`config.mk`:
```
export PLATFORM = asap7
export DESIGN_NAME = id_ex_operand_stage
export DESIGN_NICKNAME = d
export VERILOG_FILES = /design/src/rtl/id_ex_operand_stage.sv
export SDC_FILE = /design/constraint.sdc
export NUM_CORES = 1
export LEC_CHECK = 0
export ABC_AREA = 1
export BUFFER_PORTS_ARGS = -buffer_cell BUFx2_ASAP7_75t_R
export CAP_MARGIN = 20
export CORE_MARGIN = 1
export CORE_UTILIZATION = 45
export CORNER = TC
export DETAILED_ROUTE_END_ITERATION = 7
export GPL_TIMING_DRIVEN = 0
export MAX_ROUTING_LAYER = M5
export PLACE_DENSITY = 0.71
export SYNTH_ARGS = -nofsm -noshare
export SYNTH_HDL_FRONTEND = slang
export SYNTH_SLANG_ARGS = --single-unit
```
`constraint.sdc`:
```
# times in ps, capacitances in fF
create_clock -name clk -period 410 [get_ports clk]
set_clock_uncertainty 15 [all_clocks]
set_input_delay 0 -clock clk [delete_from_list [all_inputs] [get_ports clk]]
set_output_delay 0 -clock clk [all_outputs]
set_load 10 [all_outputs]
```
`src/rtl/id_ex_operand_stage.sv`:
```
//==============================================================================
// Module      : id_ex_operand_stage
// Description : ID/EX pipeline register with EX/MEM/WB operand forwarding,
//               load-use bubble insertion, back-pressure and flush.
//               Optional macro ID_EX_STALL_CNT_EN adds a saturating stall_cnt.
// Revision    : 1.0 - initial release
//==============================================================================
`default_nettype none

module id_ex_operand_stage #(
    parameter int DW  = 16,
    parameter int AW  = 3,
    parameter int OPW = 4
) (
    input  logic           clk,
    input  logic           rst_n,
    input  logic           id_valid,
    input  logic [AW-1:0]  id_ra,
    input  logic [AW-1:0]  id_rb,
    input  logic           id_use_ra,
    input  logic           id_use_rb,
    input  logic [AW-1:0]  id_rw,
    input  logic           id_we,
    input  logic           id_is_load,
    input  logic           id_use_imm,
    input  logic [DW-1:0]  id_imm,
    input  logic [OPW-1:0] id_alu_op,
    input  logic [DW-1:0]  bus_a,
    input  logic [DW-1:0]  bus_b,
    input  logic [DW-1:0]  ex_result,
    input  logic [AW-1:0]  mem_rw,
    input  logic           mem_we,
    input  logic [DW-1:0]  mem_result,
    input  logic [AW-1:0]  wb_rw,
    input  logic           wb_we,
    input  logic [DW-1:0]  wb_result,
    input  logic           ex_ready,
    input  logic           flush,
`ifdef ID_EX_STALL_CNT_EN
    output logic [15:0]    stall_cnt,
`endif
    output logic           id_ready,
    output logic           ex_valid,
    output logic [DW-1:0]  ex_op_a,
    output logic [DW-1:0]  ex_op_b,
    output logic [DW-1:0]  ex_store_d,
    output logic [AW-1:0]  ex_rw,
    output logic           ex_we,
    output logic           ex_is_load,
    output logic [OPW-1:0] ex_alu_op
);

    localparam logic [0:0] ST_RUN    = 1'b0;
    localparam logic [0:0] ST_BUBBLE = 1'b1;

    logic [0:0]     r_state;
    logic           r_valid;
    logic [DW-1:0]  r_op_a;
    logic [DW-1:0]  r_op_b;
    logic [DW-1:0]  r_store_d;
    logic [AW-1:0]  r_rw;
    logic           r_we;
    logic           r_is_load;
    logic [OPW-1:0] r_alu_op;

    logic           w_hazard;
    logic           w_bubble;
    logic [DW-1:0]  w_fwd_a;
    logic [DW-1:0]  w_fwd_b;

    // A load's data is not available until MEM, so a consumer in decode must wait one cycle.
    assign w_hazard = id_valid & r_valid & r_is_load & r_we & (r_rw != '0)
                    & ((id_use_ra & (id_ra == r_rw)) | (id_use_rb & (id_rb == r_rw)));
    assign w_bubble = w_hazard & (r_state == ST_RUN);
    assign id_ready = ex_ready & ~w_hazard & ~flush;

    always_comb begin
        w_fwd_a = bus_a;
        if (id_ra == '0)
            w_fwd_a = '0;
        else if (r_valid & r_we & ~r_is_load & (r_rw == id_ra))
            w_fwd_a = ex_result;
        else if (mem_we & (mem_rw == id_ra))
            w_fwd_a = mem_result;
        else if (wb_we & (wb_rw == id_ra))
            w_fwd_a = wb_result;
    end

    always_comb begin
        w_fwd_b = bus_b;
        if (id_rb == '0)
            w_fwd_b = '0;
        else if (r_valid & r_we & ~r_is_load & (r_rw == id_rb))
            w_fwd_b = ex_result;
        else if (mem_we & (mem_rw == id_rb))
            w_fwd_b = mem_result;
        else if (wb_we & (wb_rw == id_rb))
            w_fwd_b = wb_result;
    end

    always_ff @(posedge clk) begin
        if (!rst_n) begin
            r_state   <= ST_RUN;
            r_valid   <= 1'b0;
            r_op_a    <= '0;
            r_op_b    <= '0;
            r_store_d <= '0;
            r_rw      <= '0;
            r_we      <= 1'b0;
            r_is_load <= 1'b0;
            r_alu_op  <= '0;
        end else if (flush) begin
            r_state   <= ST_RUN;
            r_valid   <= 1'b0;
            r_we      <= 1'b0;
            r_is_load <= 1'b0;
        end else if (ex_ready) begin
            if (w_hazard) begin
                // Data fields keep their old values; only the control is squashed.
                r_state   <= w_bubble ? ST_BUBBLE : ST_RUN;
                r_valid   <= 1'b0;
                r_we      <= 1'b0;
                r_is_load <= 1'b0;
            end else begin
                r_state   <= ST_RUN;
                r_valid   <= id_valid;
                r_op_a    <= w_fwd_a;
                r_op_b    <= id_use_imm ? id_imm : w_fwd_b;
                r_store_d <= w_fwd_b;
                r_rw      <= id_rw;
                r_we      <= id_valid & id_we;
                r_is_load <= id_valid & id_is_load;
                r_alu_op  <= id_alu_op;
            end
        end
    end

`ifdef ID_EX_STALL_CNT_EN
    logic [15:0] r_stall_cnt;

    always_ff @(posedge clk) begin
        if (!rst_n)
            r_stall_cnt <= '0;
        else if (w_hazard & ex_ready & ~flush & (r_stall_cnt != 16'hFFFF))
            r_stall_cnt <= r_stall_cnt + 16'd1;
    end

    assign stall_cnt = r_stall_cnt;
`endif

    assign ex_valid   = r_valid;
    assign ex_op_a    = r_op_a;
    assign ex_op_b    = r_op_b;
    assign ex_store_d = r_store_d;
    assign ex_rw      = r_rw;
    assign ex_we      = r_we;
    assign ex_is_load = r_is_load;
    assign ex_alu_op  = r_alu_op;

endmodule

`default_nettype wire

```
`asap7_excerpts/config.mk`:
```
# Excerpt of asap7/config.mk
# The design's config.mk overrides what is set with ?=.
export DONT_USE_CELLS          = *x1p*_ASAP7* *xp*_ASAP7*
export DONT_USE_CELLS          += SDF* ICG*
export IO_PLACER_H             ?= M4
export IO_PLACER_V             ?= M5
export PLACE_DENSITY ?= 0.60
export MIN_ROUTING_LAYER       ?= M2
export MIN_CLK_ROUTING_LAYER   ?= M4
export MAX_ROUTING_LAYER       ?= M7
```
`asap7_excerpts/tech.lef`:
```
# Excerpt of asap7/lef/asap7_tech_1x_201209.lef
LAYER M1
  TYPE ROUTING ;
  DIRECTION VERTICAL ;
  PITCH 0.036 ;
  WIDTH 0.018 ;
END M1
LAYER M2
  TYPE ROUTING ;
  DIRECTION HORIZONTAL ;
  WIDTH 0.018 ;
  PITCH 0.045 0.036 ;
END M2
LAYER M3
  TYPE ROUTING ;
  DIRECTION VERTICAL ;
  PITCH 0.036 ;
  WIDTH 0.018 ;
END M3
LAYER M4
  TYPE ROUTING ;
  DIRECTION HORIZONTAL ;
  PITCH 0.048 ;
  WIDTH 0.024 ;
END M4
LAYER M5
  TYPE ROUTING ;
  DIRECTION VERTICAL ;
  PITCH 0.048 ;
  WIDTH 0.024 ;
END M5
LAYER M6
  TYPE ROUTING ;
  DIRECTION HORIZONTAL ;
  PITCH 0.064 ;
  WIDTH 0.032 ;
END M6
LAYER M7
  TYPE ROUTING ;
  DIRECTION VERTICAL ;
  PITCH 0.064 ;
  WIDTH 0.032 ;
  TYPE ROUTING ;
  DIRECTION VERTICAL ;
END M7
# Excerpt of asap7/lef/asap7sc7p5t_28_R_1x_220121a.lef
SITE asap7sc7p5t
  CLASS CORE ;
  SIZE 0.054 BY 0.270 ;
END asap7sc7p5t
```
`asap7_excerpts/setRC.tcl`:
```
# Excerpt of asap7/setRC.tcl
# kohm/um and fF/um, for estimates until the routed wires are extracted.
set_layer_rc -layer M2 -resistance 4.62311E-02 -capacitance 1.84542E-01
set_layer_rc -layer M3 -resistance 3.63251E-02 -capacitance 1.53955E-01
set_layer_rc -layer M4 -resistance 2.03083E-02 -capacitance 1.89434E-01
set_layer_rc -layer M5 -resistance 1.93005E-02 -capacitance 1.71593E-01
set_layer_rc -layer M6 -resistance 1.18619E-02 -capacitance 1.76146E-01
set_layer_rc -layer M7 -resistance 1.25311E-02 -capacitance 1.47030E-01
set_wire_rc -signal -resistance 3.23151E-02 -capacitance 1.73323E-01
set_wire_rc -clock -resistance 5.13971E-02 -capacitance 1.44549E-01
```
`asap7_excerpts/cells.lib`:
```
/* Excerpt of the cell library that the flow read, with its values unchanged. Cells: for some kinds
   of gate, the type with the most instances after synthesis of run 1. Some cells of the worst setup
   path after synthesis of run 1 are included. Some of that path's arcs have their delay table, in
   full. All files have the units and conditions of the first. Other cells, attributes and tables
   are omitted. */
/* asap7/lib/NLDM/asap7sc7p5t_AO_RVT_TT_nldm_211120.lib.gz */
library (asap7sc7p5t_AO_RVT_TT_nldm_211120) {
  delay_model : table_lookup;
  capacitive_load_unit (1,ff);
  leakage_power_unit : "1pW";
  time_unit : "1ps";
  voltage_unit : "1V";
  nom_temperature : 25;
  nom_voltage : 0.7;
  operating_conditions (PVT_0P7V_25C) {
    process : 1;
    temperature : 25;
    voltage : 0.7;
  }
  cell (AOI21x1_ASAP7_75t_R) {
    area : 0.11664;
    leakage_power () {
      value : 126.959;
    }
    pin (Y) {
      direction : output;
      function : "(!A1 * !B) + (!A2 * !B)";
    }
    pin (A1) {
      direction : input;
      capacitance : 1.11252;
    }
    pin (A2) {
      direction : input;
      capacitance : 0.963289;
    }
    pin (B) {
      direction : input;
      capacitance : 1.13437;
    }
  }
}
/* asap7/lib/NLDM/asap7sc7p5t_INVBUF_RVT_TT_nldm_220122.lib.gz */
library (asap7sc7p5t_INVBUF_RVT_TT_nldm_211120) {
  cell (INVx1_ASAP7_75t_R) {
    area : 0.04374;
    leakage_power () {
      value : 51.1588;
    }
    pin (Y) {
      direction : output;
      function : "!A";
    }
    pin (A) {
      direction : input;
      capacitance : 0.619928;
    }
  }
}
/* asap7/lib/NLDM/asap7sc7p5t_OA_RVT_TT_nldm_211120.lib.gz */
library (asap7sc7p5t_OA_RVT_TT_nldm_211120) {
  cell (OAI21x1_ASAP7_75t_R) {
    area : 0.11664;
    leakage_power () {
      value : 140.085;
    }
    pin (Y) {
      direction : output;
      function : "(!A1 * !A2) + (!B)";
    }
    pin (A1) {
      direction : input;
      capacitance : 1.1124;
    }
    pin (A2) {
      direction : input;
      capacitance : 0.952497;
    }
    pin (B) {
      direction : input;
      capacitance : 1.25069;
    }
  }
}
/* asap7/lib/NLDM/asap7sc7p5t_SIMPLE_RVT_TT_nldm_211120.lib.gz */
library (asap7sc7p5t_SIMPLE_RVT_TT_nldm_211120) {
  lu_table_template (delay_template_7x7_x1) {
    variable_1 : input_net_transition;
    variable_2 : total_output_net_capacitance;
  }
  cell (NAND3x1_ASAP7_75t_R) {
    area : 0.16038;
    pin (Y) {
      direction : output;
      function : "(!A) + (!B) + (!C)";
      timing () {
        related_pin : "C";
        timing_sense : negative_unate;
        timing_type : combinational;
        cell_rise (delay_template_7x7_x1) {
          index_1 ("5, 10, 20, 40, 80, 160, 320");
          index_2 ("0.72, 1.44, 2.88, 5.76, 11.52, 23.04, 46.08");
          values ( \
            "14.3308, 17.3499, 23.2327, 34.827, 57.7719, 103.452, 194.66", \
            "15.9856, 19.0814, 24.9986, 36.5961, 59.5413, 105.156, 196.358", \
            "19.6811, 22.6392, 28.6298, 40.2917, 63.1723, 108.762, 199.952", \
            "26.6235, 30.1082, 36.1532, 47.869, 70.7125, 116.105, 207.285", \
            "36.7988, 41.532, 49.5741, 63.0494, 86.2338, 131.619, 222.094", \
            "51.4997, 57.6009, 69.02, 86.9376, 115.85, 161.586, 252.405", \
            "73.8388, 82.1923, 96.8506, 121.216, 160.537, 220.187, 313.753" \
          );
        }
      }
    }
    pin (A) {
      direction : input;
      capacitance : 1.29358;
    }
    pin (B) {
      direction : input;
      capacitance : 1.26033;
    }
    pin (C) {
      direction : input;
      capacitance : 1.208;
    }
  }
  cell (NOR2x1_ASAP7_75t_R) {
    area : 0.08748;
    pin (Y) {
      direction : output;
      function : "(!A * !B)";
      timing () {
        related_pin : "B";
        timing_sense : negative_unate;
        timing_type : combinational;
        cell_fall (delay_template_7x7_x1) {
          index_1 ("5, 10, 20, 40, 80, 160, 320");
          index_2 ("0.72, 1.44, 2.88, 5.76, 11.52, 23.04, 46.08");
          values ( \
            "7.43746, 9.9339, 14.7059, 24.0768, 42.7838, 80.1094, 154.764", \
            "9.06089, 11.5417, 16.4448, 25.7787, 44.5342, 81.8424, 156.466", \
            "11.6821, 14.8341, 19.867, 29.299, 48.0189, 85.2409, 159.968", \
            "15.2783, 19.5744, 26.2043, 36.3938, 55.0684, 92.5107, 166.811", \
            "20.1884, 25.9605, 35.1044, 48.7026, 69.7167, 107.044, 181.205", \
            "26.9752, 34.8514, 47.2917, 66.0905, 94.0984, 135.964, 210.14", \
            "36.3657, 47.0843, 63.6853, 89.4632, 127.108, 184.665, 268.804" \
          );
        }
      }
    }
    pin (A) {
      direction : input;
      capacitance : 1.00136;
    }
    pin (B) {
      direction : input;
      capacitance : 1.01718;
    }
  }
}
```
Yosys cells after proc, flatten, opt, wreduce, memory -nomap -nowiden. Cells that the tools add are included.

Register bits: 58. Input bits: 127. Output and inout port bits: 59. Logic and storage cells: 57.

Equal/unequal tests: 8. Muxes and demuxes: 12. Bitwise logic cells: 24. Reduce and logical (&&, ||, !) cells: 5.

Operators by type and width (number): $mux W16 (9); $eq A3 B3 Y1 (8); $and A1 B1 Y1 (19); $logic_not A3 Y1 (2); $not A1 Y1 (4); $mux W1 (3); $reduce_and A3 Y1 (1); $reduce_bool A3 Y1 (1); $reduce_or A2 Y1 (1); $or A1 B1 Y1 (1).

Longest topological paths before layout. Gate-level depths: netlist of run 1.

Word-level depth: 8. Gate-level depth with buffers: 12. Mapped depth without buffers: 9.

Worst setup path before layout of run 1. Ideal clock, no wire load.

Path type: register to register. Start: reg r_we, in the netlist ex_we. End: reg r_store_d[11], in the netlist ex_store_d[11]. Library setup time: 20.2 ps. Arrival time: 296.9 ps. Data required time: 374.8 ps. Slack: 77.9 ps. Stages on the path, launching flop included: 10. Buffers on the path: 1. Clock period less this slack: 332.1 ps. Cells stage by stage: DFFHQNx1 INVx2 NAND2x1 NOR2x1 NAND3x1 BUFx2 OAI21x1 AOI21x1 NOR2x1 NOR2x2.

Longest elaborated chain between the ends: 5. Elaborated cells between the ends (all ways): 10. Those cells by class: 2 x mux; 7 x bitwise; 1 x reduce/logical.

RTL lines: start: declaration (RTL line 62) `logic r_we;`; start signal: assignment (RTL line 131) `r_we <= id_valid & id_we;`; $and A1 B1 Y1 (on tied branches) (2 in a row) (RTL line 93, 72); $and A1 B1 Y1 (on tied branches) (RTL line 93, 73); $mux W16 / $not A1 Y1 (equally long branches); $mux W16 / $reduce_and A3 Y1 (equally long branches); end signal: assignment (RTL line 129) `r_store_d <= w_fwd_b;`; end: declaration (RTL line 60) `logic [DW-1:0] r_store_d;`.

Several ways; a longest one is shown, not always the timed one. A chain may end at the register's enable or synchronous reset.

Worst setup path after layout of run 1.
Start: reg r_rw[2], in the netlist ex_rw[2]. End: out id_ready.

Longest elaborated chain between the ends: 7. Elaborated cells between the ends (all ways): 11. Those cells by class: 2 x eq/ne; 8 x bitwise; 1 x reduce/logical.

RTL lines: start: declaration (RTL line 61) `logic [AW-1:0] r_rw;`; start signal: assignment (RTL line 130) `r_rw <= id_rw;`; $eq A3 B3 Y1 (RTL line 73) `& ((id_use_ra & (id_ra == r_rw)) | (id_use_rb & (id_rb == r_rw)));`; $and A1 B1 Y1 (RTL line 73); $or A1 B1 Y1 (RTL line 73); $and A1 B1 Y1 (*) (RTL line 73); $not A1 Y1 (no source line) (*); $and A1 B1 Y1 (*) (2 in a row) (RTL line 75) `assign id_ready = ex_ready & ~w_hazard & ~flush;`; end: declaration (RTL line 42) `output logic id_ready,`.

Mark *: on every way between the ends. The rest lies on a longest branch, timed or not.

Cells and area after synthesis of run 1, for the excerpt's cell types.
Cells by type: AOI21x1 (number 140, total area 16.330 um2); INVx1 (number 114, total area 4.986 um2); OAI21x1 (number 88, total area 10.264 um2); NOR2x1 (number 44, total area 3.849 um2); NAND3x1 (number 5, total area 0.802 um2); types not in the excerpt (19) (number 256, total area 37.398 um2); all cells (number 647, total area 73.629 um2).

Worst setup path after synthesis of run 1, arc by arc. Ideal clock, no wire load.

Path type: register to register. Launch clock arrival: 0.0 ps.

Arc by arc: DFFHQNx1 (timing arc CLK to QN, edges rise to rise, input transition 0.0 ps, fanout 1, load 1.19 fF, cell delay 48.4 ps, output arrival 48.4 ps); INVx2 (timing arc A to Y, edges rise to fall, input transition 22.4 ps, fanout 3, load 11.94 fF, cell delay 29.0 ps, output arrival 77.4 ps); NAND2x1 (timing arc A to Y, edges fall to rise, input transition 42.6 ps, fanout 2, load 1.56 fF, cell delay 26.5 ps, output arrival 103.9 ps); NOR2x1 (timing arc B to Y, edges rise to fall, input transition 28.0 ps, fanout 2, load 1.69 fF, cell delay 17.7 ps, output arrival 121.6 ps); NAND3x1 (timing arc C to Y, edges fall to rise, input transition 27.7 ps, fanout 8, load 8.59 fF, cell delay 54.4 ps, output arrival 176.0 ps); BUFx2 (timing arc A to Y, edges rise to rise, input transition 88.8 ps, fanout 10, load 9.52 fF, cell delay 53.3 ps, output arrival 229.3 ps); OAI21x1 (timing arc A2 to Y, edges rise to fall, input transition 46.4 ps, fanout 1, load 1.13 fF, cell delay 16.4 ps, output arrival 245.8 ps); AOI21x1 (timing arc B to Y, edges fall to rise, input transition 22.8 ps, fanout 2, load 2.01 fF, cell delay 20.9 ps, output arrival 266.7 ps); NOR2x1 (timing arc B to Y, edges rise to fall, input transition 26.8 ps, fanout 1, load 1.93 fF, cell delay 18.4 ps, output arrival 285.1 ps); NOR2x2 (timing arc A to Y, edges fall to rise, input transition 24.0 ps, fanout 1, load 0.56 fF, cell delay 11.9 ps, output arrival 296.9 ps).

Arrival time: 296.9 ps. Data required time: 374.8 ps. Slack: 77.9 ps.

==> metrics.txt, run 1 <==
status=finished, final reports clean; gr usage total=15.8%; dpl hpwl=1.64 mm; Tmin final=just under 400 ps; drt initial violations=roughly 100; Final #Nets=around 1,200; routability cong.=0.642; count of final setup violators=0; FF-to-FF path depth=10; setup bufs post-CTS=0; Vias/cell=6.16; Pwr Total=595 uW; grt ovf=0; CTS clock-pin slew for the worst setup and hold paths=23 ps; drt wl/cell=1.88 um; CTS buffer count=9; fin. max-slew vios=0; sequential fraction of the synthesis area=about 23%; worst skew pair latency=63 ps; Cell variety after synth=24; syn nets=about 770; worst slack on hold paths=0.729 ps; CTS Buffer Depth=2; Root Buffer=BUFx4; Period Utilization, post-route=95.4%; number of global-route vias before repair=7,127; r2r setup slk=21 ps; fmax=approximately 2600 MHz; Die X=14.8 um; clock network power share=26.8%; total core area=roughly 160 um2; Port Buf Inserts=180; global-route wire length before repair=3.32 mm; switching power=224 uW; Residual DRC=0; Final Core Density=67.0%; Die Ht=14.8 um; routed vias=7,185; Setup CP Type=register to primary output; Yosys warning total=1; setup TNS=0 ps; Area growth syn-to-layout=47.2%; TritonCTS clock tree=built; ys async rst share=0%; Least-Margin Pin Slew=111 ps; Switching Share=37.7%; pin count of the biggest net entering global routing=11; Mapped Area=73.6 um2; crit-path max FO=10; Logic pwr share=42.1%; critical path capture point type=primary output; post-route ant nets=0; crit path DAT=approximately 380 ps; flops & latches, synth=58; drt total wl=2.20 mm; layout cell share with drive strength beyond 1=48.3%; sequential share of power=31.1%; r2r endpoint=ex_op_a[10]$_SDFFE_PN0P_; Power Dens Cells=around 5500 nW/um2; RSZ-0062 raised after global routing=false; Pre-Repair DR Iteration Count=4; DIE AREA=219 um2; worst hold path class=input port to register; Fin. Hold Viols=0; R2R Path Start=ex_rw[2]$_SDFFE_PN0P_; Int Pwr=371 uW; Boundary Pins=around 190; Max Cap Viol=0; CP endpoint=id_ready; leakage=95.4 nW; Worst setup SP type=register; initial core utilization=45.5%; Synth Flop Type=DFFHQNx1; row count=47; synthesized instance count=about 650; Avg Cell Area, Syn=0.114 um2; CTS Sinks=58; Max IR drop VDD=1840 uV; H-tree depth=3; hold_sp=bus_b[13]; ant diodes=0; CP startpoint=ex_rw[2]$_SDFFE_PN0P_; worst relative slew slack=65.3%; Worst Path Required=395 ps
[worst min-delay path by stage]
| stage | to | depth (start not counted) |
|---|---|---|
| floorplan | ex_alu_op[0]$_SDFFE_PN0P_ | 2 |
| global placement | ex_alu_op[1]$_SDFFE_PN0P_ | 3 |
| detailed placement | ex_alu_op[0]$_SDFFE_PN0P_ | 3 |
| CTS | ex_store_d[2]$_SDFFE_PN0P_ | 5 |
| global route | ex_op_b[9]$_SDFFE_PN0P_ | 8 |
| finish | ex_op_b[13]$_SDFFE_PN0P_ | 8 |
[cell families (layout without fill, tap and decap cells)]
kind of cell / Yosys count / count (layout) / share of synthesized area, %
compound gates: 245 / 245 / 38.1
xor+xnor: 14 / 14 / 3.13
buf+inv: 163 / 589 / 12.4
flops: 58 / 58 / 23.0
simple gates: 167 / 167 / 23.4
[placed cells by master, fill, tap and decap left out, drive strengths merged]
master  count
BUF       465
NAND2      66
NAND3       5
INV       124
XNOR2       8
AND2       16
OAI21      88
AO21       17
AND3        4
XOR2        6
AOI21     140
DFFHQN     58
NOR3       18
NOR2       56
OR3         2
[power groups by stage]
stage | Sequential (mW) | Combinational [mW] | Clock (mW)
2_1_floorplan | 0.191 | 0.158 | 0
3_3_place_gp | 0.192 | 0.207 | 0
3_5_place_dp | 0.192 | 0.208 | 0
4_1_cts | 0.185 | 0.239 | 0.159
5_1_grt | 0.186 | 0.259 | 0.166
6_report | 0.185 | 0.250 | 0.159
[state kept, by name, indices dropped and copies added, names as in the netlist]
name	cells
ex_is_load	1
ex_alu_op	4
ex_rw	3
ex_op_a	16
ex_op_b	16
ex_store_d	16
ex_we	1
ex_valid	1
[routing by layer]
layer	GRT usage, %	up-vias	wire length [um]
M4	4.04	102	237
M3	26.1	442	1100
M2	25.0	3750	761
M5	3.71	0	94
M6	-	0	0
M7	-	-	0
M1	-	2891	-
[cell type report]
type	count	area, um2
fill	862	53.3
multi-input combinational	426	47.6
timing repair buffer	410	29.9
sequential	58	16.9
inverter	122	5.50
buffer	41	3.63
tap	94	2.74
clock buffer	14	1.95
clock inverter	2	0.146
[metrics by stage]
| step | cell area, um2 | setup WS (ps) | cells |
|---|---|---|---|
| after floorplan | 73.6 | 77.9 | 647 |
| after global placement | 89.5 | 52.0 | 921 |
| after detailed placement | 89.5 | 49.0 | 921 |
| after CTS | 105 | 8.02 | 1125 |
| after global routing | 108 | 7.15 | 1167 |
| final | 108 | 18.8 | 1167 |
[worst max-delay path, cell delays in order (launching register included)]
cell,delay (ps)
DFFHQNx1,79
XNOR2x1,34
NOR2x1,21
NAND3x1,18
AOI21x1,26
NOR2x2,38
BUFx3,42
BUFx2,46
[what timing repair did]
action,in CTS,in global routing
setup endpoints to repair,0,1
endpoints found under the hold margin,58,34
hold buffers,188,42
gates resized for setup,0,2
[synth_stat cells, types with 10 or more instances]
library cell	n	area share, %
AOI21x1	140	22
INVx1	114	6.8
OAI21x1	88	14
NAND2x1	62	7.4
DFFHQNx1	58	23
NOR2x1	44	5.2
BUFx2	24	2.4
NOR3x1	18	3.9
AO21x1	17	2.0
AND2x2	16	1.9
NOR2x2	12	2.4
BUFx3	10	1.2
Note: power is estimated with default switching activity, not from simulation.
==> run 2, diff against run 1 <==
- CELL_PAD_IN_SITES_DETAIL_PLACEMENT: not set -> 1
- CELL_PAD_IN_SITES_GLOBAL_PLACEMENT: not set -> 2
- CORE_MARGIN: 1 -> not set
- CORE_UTILIZATION: 45 -> 32
- HOLD_SLACK_MARGIN: not set -> 12.0
- PLACE_DENSITY: 0.71 -> 0.83
==> metrics.txt, run 2 (synthesis gave the netlist of run 1 again) <==
DIE AREA=295 um2 (was 219 um2); r2r setup slk=16 ps (was 21 ps); TritonCTS clock tree=built (unchanged); post-route ant nets=0 (unchanged); hold path endpoint=ex_store_d[14]$_SDFFE_PN0P_ (was ex_op_b[13]$_SDFFE_PN0P_); hold_sp=bus_b[14] (was bus_b[13]); Period Utilization, post-route=96.1% (was 95.4%); Final #Nets=1,266 (was 1,195); Worst setup SP type=register (unchanged); global-route wire length before repair=3.58 mm (was 3.32 mm); Die Ht=17.2 um (was 14.8 um); fmax=2540 MHz (was 2560 MHz); Final Core Density=51.0% (was 67.0%); routed vias=7,344 (was 7,185); WP buf/inv=5 (was 2); Pwr Total=637 uW (was 595 uW); count of final setup violators=0 (unchanged); switching power=231 uW (was 224 uW); ant diodes=0 (unchanged); Switching Share=36.2% (was 37.7%); pin count of the biggest net entering global routing=11 (unchanged); leakage=103 nW (was 95.4 nW); Hold Crit Depth=9 (was 8); worst hold path class=input port to register (unchanged); worst relative slew slack=67.5% (was 65.3%); FF-to-FF path depth=12 (was 10); r2r endpoint=ex_op_b[15]$_SDFFE_PN0P_ (was ex_op_a[10]$_SDFFE_PN0P_); worst skew pair latency=64 ps (was 63 ps); worst-path cell chain=XNOR2x1 -> NOR2x1 -> NAND3x1 -> AOI21x1 -> NOR2x2 -> INVx3 -> BUFx3 -> AOI21x1 -> BUFx2 -> AOI21x1 -> BUFx2 -> BUFx2 (was XNOR2x1 -> NOR2x1 -> NAND3x1 -> AOI21x1 -> NOR2x2 -> BUFx3 -> BUFx2); Max Cap Viol=0 (unchanged); fin. max-slew vios=0 (unchanged); worst slack on hold paths=13.0 ps (was 0.729 ps); Pre-Repair DR Iteration Count=4 (unchanged); status=finished, final reports clean (unchanged); Int Pwr=407 uW (was 371 uW); commonest non-fill, non-tap cell in the layout=BUFx2 (unchanged); CTS Buffer Depth=2 (unchanged); RSZ-0062 raised after global routing=false (unchanged); CTS Sinks=58 (unchanged); Tmin final=394 ps (was 391 ps); dpl hpwl=1.79 mm (was 1.64 mm); Logic pwr share=40.8% (was 42.1%); drt initial violations=78 (was 101); Boundary Pins=186 (unchanged); worst slack at placement=50.0 ps (was 49.0 ps); initial core utilization=32.8% (was 45.5%); setup TNS=0 ps (unchanged); Fin. Hold Viols=0 (unchanged); Port Buf Inserts=180 (unchanged); crit path DAT=432 ps (was 376 ps); commonest cells after routing, fill and taps aside=504 x BUFx2, 140 x AOI21x1, 114 x INVx1, 88 x OAI21x1, 62 x NAND2x1 (was 434 x BUFx2, 140 x AOI21x1, 114 x INVx1, 88 x OAI21x1, 62 x NAND2x1); gr usage total=12.5% (was 15.8%); crit-path max FO=10 (unchanged); H-tree depth=3 (unchanged); routability cong.=0.600 (was 0.642); Root Buffer=BUFx4 (unchanged); clock network power share=30.1% (was 26.8%); critical path capture point type=register (was primary output); Die X=17.2 um (was 14.8 um); final setup margin=15.9 ps (was 18.8 ps); Residual DRC=0 (unchanged); number of global-route vias before repair=7,058 (was 7,127); drt wl/cell=2.02 um (was 1.88 um); Least-Margin Pin Slew=104 ps (was 111 ps); Setup CP Type=register to register (was register to primary output); CTS buffer count=9 (unchanged); grt ovf=0 (unchanged); Worst Path Required=448 ps (was 395 ps); layout cell share with drive strength beyond 1=51.6% (was 48.3%); drt total wl=2.53 mm (was 2.20 mm); slowest CP cell=DFFHQNx2 (was DFFHQNx1); Vias/cell=5.86 (was 6.16); Power Dens Cells=5570 nW/um2 (was 5490 nW/um2); Max IR drop VDD=1730 uV (was 1840 uV); total core area=225 um2 (was 162 um2); row count=55 (was 47); Area growth syn-to-layout=55.5% (was 47.2%); Max stage delay on crit path=79 ps (about the same); crit-path leading delay family=buffers and inverters (unchanged); R2R Path Start=ex_rw[1]$_SDFFE_PN0P_ (was ex_rw[2]$_SDFFE_PN0P_); sequential share of power=29.0% (was 31.1%); CTS clock-pin slew for the worst setup and hold paths=22 ps (was 23 ps)
run 2: stage by stage:
step                instances  cell area, um2
floorplan                 647            73.6
global placement          937            90.0
detailed placement        937            90.0
CTS                      1144             106
global route             1254             114
finish                   1254             114
run 2: per-layer routing:
layer | global-route usage, % | wire [um] | vias to the layer above
M1 | - | - | 3035
M2 | 20.2 | 915 | 3869
M3 | 20.0 | 1310 | 345
M4 | 3.90 | 234 | 95
M5 | 2.56 | 71 | 0
M6 | - | 0 | 0
M7 | - | 0 | -
run 2: worst max path at each step:
stage                                      from                           to  slack [ps]  depth (start not counted)
final                     ex_rw[1]$_SDFFE_PN0P_     ex_op_b[15]$_SDFFE_PN0P_          16                         12
after global placement    ex_rw[1]$_SDFFE_PN0P_  ex_store_d[12]$_SDFFE_PN0P_          54                          8
after detailed placement  ex_rw[1]$_SDFFE_PN0P_   ex_store_d[8]$_SDFFE_PN0P_          50                          9
after CTS                 ex_rw[2]$_SDFFE_PN0P_                     id_ready           4                          7
after global routing      ex_rw[1]$_SDFFE_PN0P_     ex_op_b[15]$_SDFFE_PN0P_           2                         12
after floorplan              ex_we$_SDFFE_PP0P_  ex_store_d[11]$_SDFFE_PN0P_          78                          9
run 2: repair_timing:
| item | 4_1_cts | 5_1_grt |
|---|---|---|
| pin swaps | 0 | 0 |
| hold endpoints to repair | 58 | 50 |
| resized for setup | 1 | 2 |
| hold buffers | 191 | 110 |
| setup endpoints to repair | 1 | 1 |
| gates cloned | 0 | 0 |
| setup buffers | 0 | 0 |
run 2: layout make-up:
| cell class | instances | area, um2 |
|---|---|---|
| clock buffer | 16 | 2.55 |
| multi-input combinational | 426 | 47.6 |
| buffer | 41 | 3.63 |
| tap | 110 | 3.21 |
| inverter | 122 | 5.50 |
| sequential | 58 | 16.9 |
| timing repair buffer | 481 | 35.1 |
| fill | 1780 | 110 |
run 2: tightest hold or removal path: stages:
cell and delay (ps):
BUFx2 15, INVx1 7, AOI21x1 8, OAI21x1 12
AOI21x1 9, BUFx2 20, NOR2x1 8, BUFx2 19
NOR2x2 9
run 2: power groups by stage:
stage | combinational, mW | clock, mW | sequential (mW)
4_1_cts | 0.240 | 0.193 | 0.185
2_1_floorplan | 0.158 | 0 | 0.191
5_1_grt | 0.271 | 0.200 | 0.186
3_5_place_dp | 0.210 | 0 | 0.192
3_3_place_gp | 0.209 | 0 | 0.192
6_report | 0.260 | 0.192 | 0.185
==> run 3, diff against run 2 <==
- PLACE_DENSITY: 0.83 -> 0.91
- clock period: 410 -> 450 ps (I/O delays scaled with it)
==> metrics.txt, run 3 (synthesis gave the netlist of run 1 again) <==
TritonCTS clock tree=built (unchanged); grt ovf=0 (unchanged); drt total wl=2.57 mm (was 2.53 mm); switching power=212 uW (was 231 uW); drt initial violations=75 (was 78); gr usage total=12.9% (was 12.5%); worst hold path class=input port to register (unchanged); fin. max-slew vios=0 (unchanged); worst slack at placement=84.4 ps (was 50.0 ps); M4 Routed Length=241 um (was 234 um); Pwr Total=520 uW (was 637 uW); Port Buf Inserts=180 (unchanged); Period Utilization, post-route=approximately nine tenths; Residual DRC=0 (unchanged); Logic pwr share=45.6% (was 40.8%); most frequent CP cell=BUFx2; setup bufs post-CTS=0 (unchanged); Int Pwr=308 uW (was 407 uW); CTS clock-pin slew for the worst setup and hold paths=23 ps (was 22 ps); Worst setup SP type=register (unchanged); setup TNS=0 ps (unchanged); Final Core Density=50.4% (was 51.0%); DIE AREA=295 um2 (unchanged); layout cell share with drive strength beyond 1=51.2% (was 51.6%); routed vias=7,405 (was 7,344); Root Buffer=BUFx4 (unchanged); Die X=17.2 um (unchanged); Max IR drop VDD=1310 uV (was 1730 uV); Worst Path Required=435 ps (was 448 ps); status=finished, final reports clean (unchanged); sequential share of power=32.5% (was 29.0%); Area growth syn-to-layout=53.6% (was 55.5%); clock network power share=21.9% (was 30.1%); Max Cap Viol=0 (unchanged); drt wl/cell=2.05 um (was 2.02 um); row count=55 (unchanged); number of global-route vias before repair=7,114 (was 7,058); Max stage delay on crit path=83 ps (was 79 ps); # fillers=1,793 (was 1,780); final setup margin=39.7 ps (was 15.9 ps); total core area=225 um2 (unchanged); CTS Sinks=58 (unchanged); crit path DAT=395 ps (was 432 ps); Post-CTS Resized=0 (was 1); global-route wire length before repair=3.70 mm (was 3.58 mm); H-tree depth=3 (unchanged); Boundary Pins=186 (unchanged); slowest CP cell=DFFHQNx1 (was DFFHQNx2); Setup CP Type=register to primary output (was register to register); Tmin final=410 ps; Vias/cell=5.92 (was 5.86); Switching Share=40.7% (was 36.2%); Power Dens Cells=4590 nW/um2 (was 5570 nW/um2); routability cong.=0.606 (was 0.600); top sig layer=M5 (unchanged); RSZ-0062 raised after global routing=false (unchanged); worst relative slew slack=66.9% (was 67.5%); fmax=2440 MHz; CTS buffer count=9 (unchanged); critical path capture point type=primary output (was register); post-route ant nets=0 (unchanged); Die Ht=17.2 um (unchanged); dpl hpwl=1.77 mm (was 1.79 mm); commonest non-fill, non-tap cell in the layout=BUFx2 (unchanged); count of final setup violators=0 (unchanged); worst skew pair latency=64 ps (about the same); pin count of the biggest net entering global routing=11 (unchanged); Least-Margin Pin Slew=106 ps (was 104 ps); initial core utilization=32.8% (unchanged); M3 wire len=1.31 mm (about the same); worst-path cell chain=XNOR2x1 -> NOR2x1 -> NAND3x1 -> AOI21x1 -> NOR2x2 -> BUFx2 -> BUFx2 (was XNOR2x1 -> NOR2x1 -> NAND3x1 -> AOI21x1 -> NOR2x2 -> INVx3 -> BUFx3 -> AOI21x1 -> BUFx2 -> AOI21x1 -> BUFx2 -> BUFx2); crit-path max FO=10 (unchanged); Pre-Repair DR Iteration Count=3 (was 4); Fin. Hold Viols=0 (unchanged); ant diodes=0 (unchanged); CTS Buffer Depth=2 (unchanged); commonest cells after routing, fill and taps aside=503 x BUFx2, 140 x AOI21x1, 114 x INVx1, 88 x OAI21x1, 62 x NAND2x1 (was 504 x BUFx2, 140 x AOI21x1, 114 x INVx1, 88 x OAI21x1, 62 x NAND2x1); wl on M2=939 um (was 915 um); Final #Nets=1,262 (was 1,266); leakage=101 nW (was 103 nW)
[run 3: final timing paths]
kind	start	to	slack [ps]	depth (start not counted)
hold reg to reg	ex_store_d[4]$_SDFFE_PN0P_	ex_store_d[4]$_SDFFE_PN0P_	52	2
hold / removal	id_imm[1]	ex_op_b[1]$_SDFFE_PN0P_	14	7
setup / recovery	ex_rw[1]$_SDFFE_PN0P_	id_ready	40	7
setup reg to reg	ex_rw[1]$_SDFFE_PN0P_	ex_op_b[11]$_SDFFE_PN0P_	45	12
[run 3: through the flow]
step                      instances  hold WS (ps)  instance area (um2)
after floorplan                 647         -8.20                 73.6
after global placement          937          10.4                 90.0
after detailed placement        937          10.8                 90.0
after CTS                      1149         -27.2                  106
after global routing           1250          13.3                  113
final                          1250          14.3                  113
[run 3: power groups by stage]
stage	sequential (mW)	clock [mW]	combinational, mW
3_5_place_dp	0.175	0	0.191
4_1_cts	0.169	0.115	0.218
3_3_place_gp	0.175	0	0.190
6_report	0.169	0.114	0.237
5_1_grt	0.169	0.121	0.247
2_1_floorplan	0.174	0	0.144
[run 3: critical path, delay by kind of cell, from the launching register on]
family / cells / cell delay, ps
simple gates: 3 / 79
buf+inv: 2 / 99
flops: 1 / 83
xor+xnor: 1 / 36
compound gates: 1 / 25
[run 3: layout make-up]
type                            instances  area [um2]  share of cell area (%)
Timing Repair Buffer                  477        34.8                    30.7
Sequential cell                        58        16.9                    15.0
Inverter                              122        5.50                    4.86
Buffer                                 41        3.62                    3.20
Clock inverter                          4       0.321                   0.284
Clock buffer                           12        1.18                    1.04
Tap cell                              110        3.21                    2.84
Multi-Input combinational cell        426        47.6                    42.1
[run 3: routing by layer]
layer	vias to the layer above	global-route usage [%]
M6	0	-
M4	94	3.79
M1	3027	-
M3	385	20.0
M7	-	-
M5	0	3.19
M2	3899	21.2
[run 3: what timing repair did]
action / in CTS / in global routing
hold buffers: 196 / 101
endpoints found under the hold margin: 58 / 55
setup endpoints to repair: 0 / 0
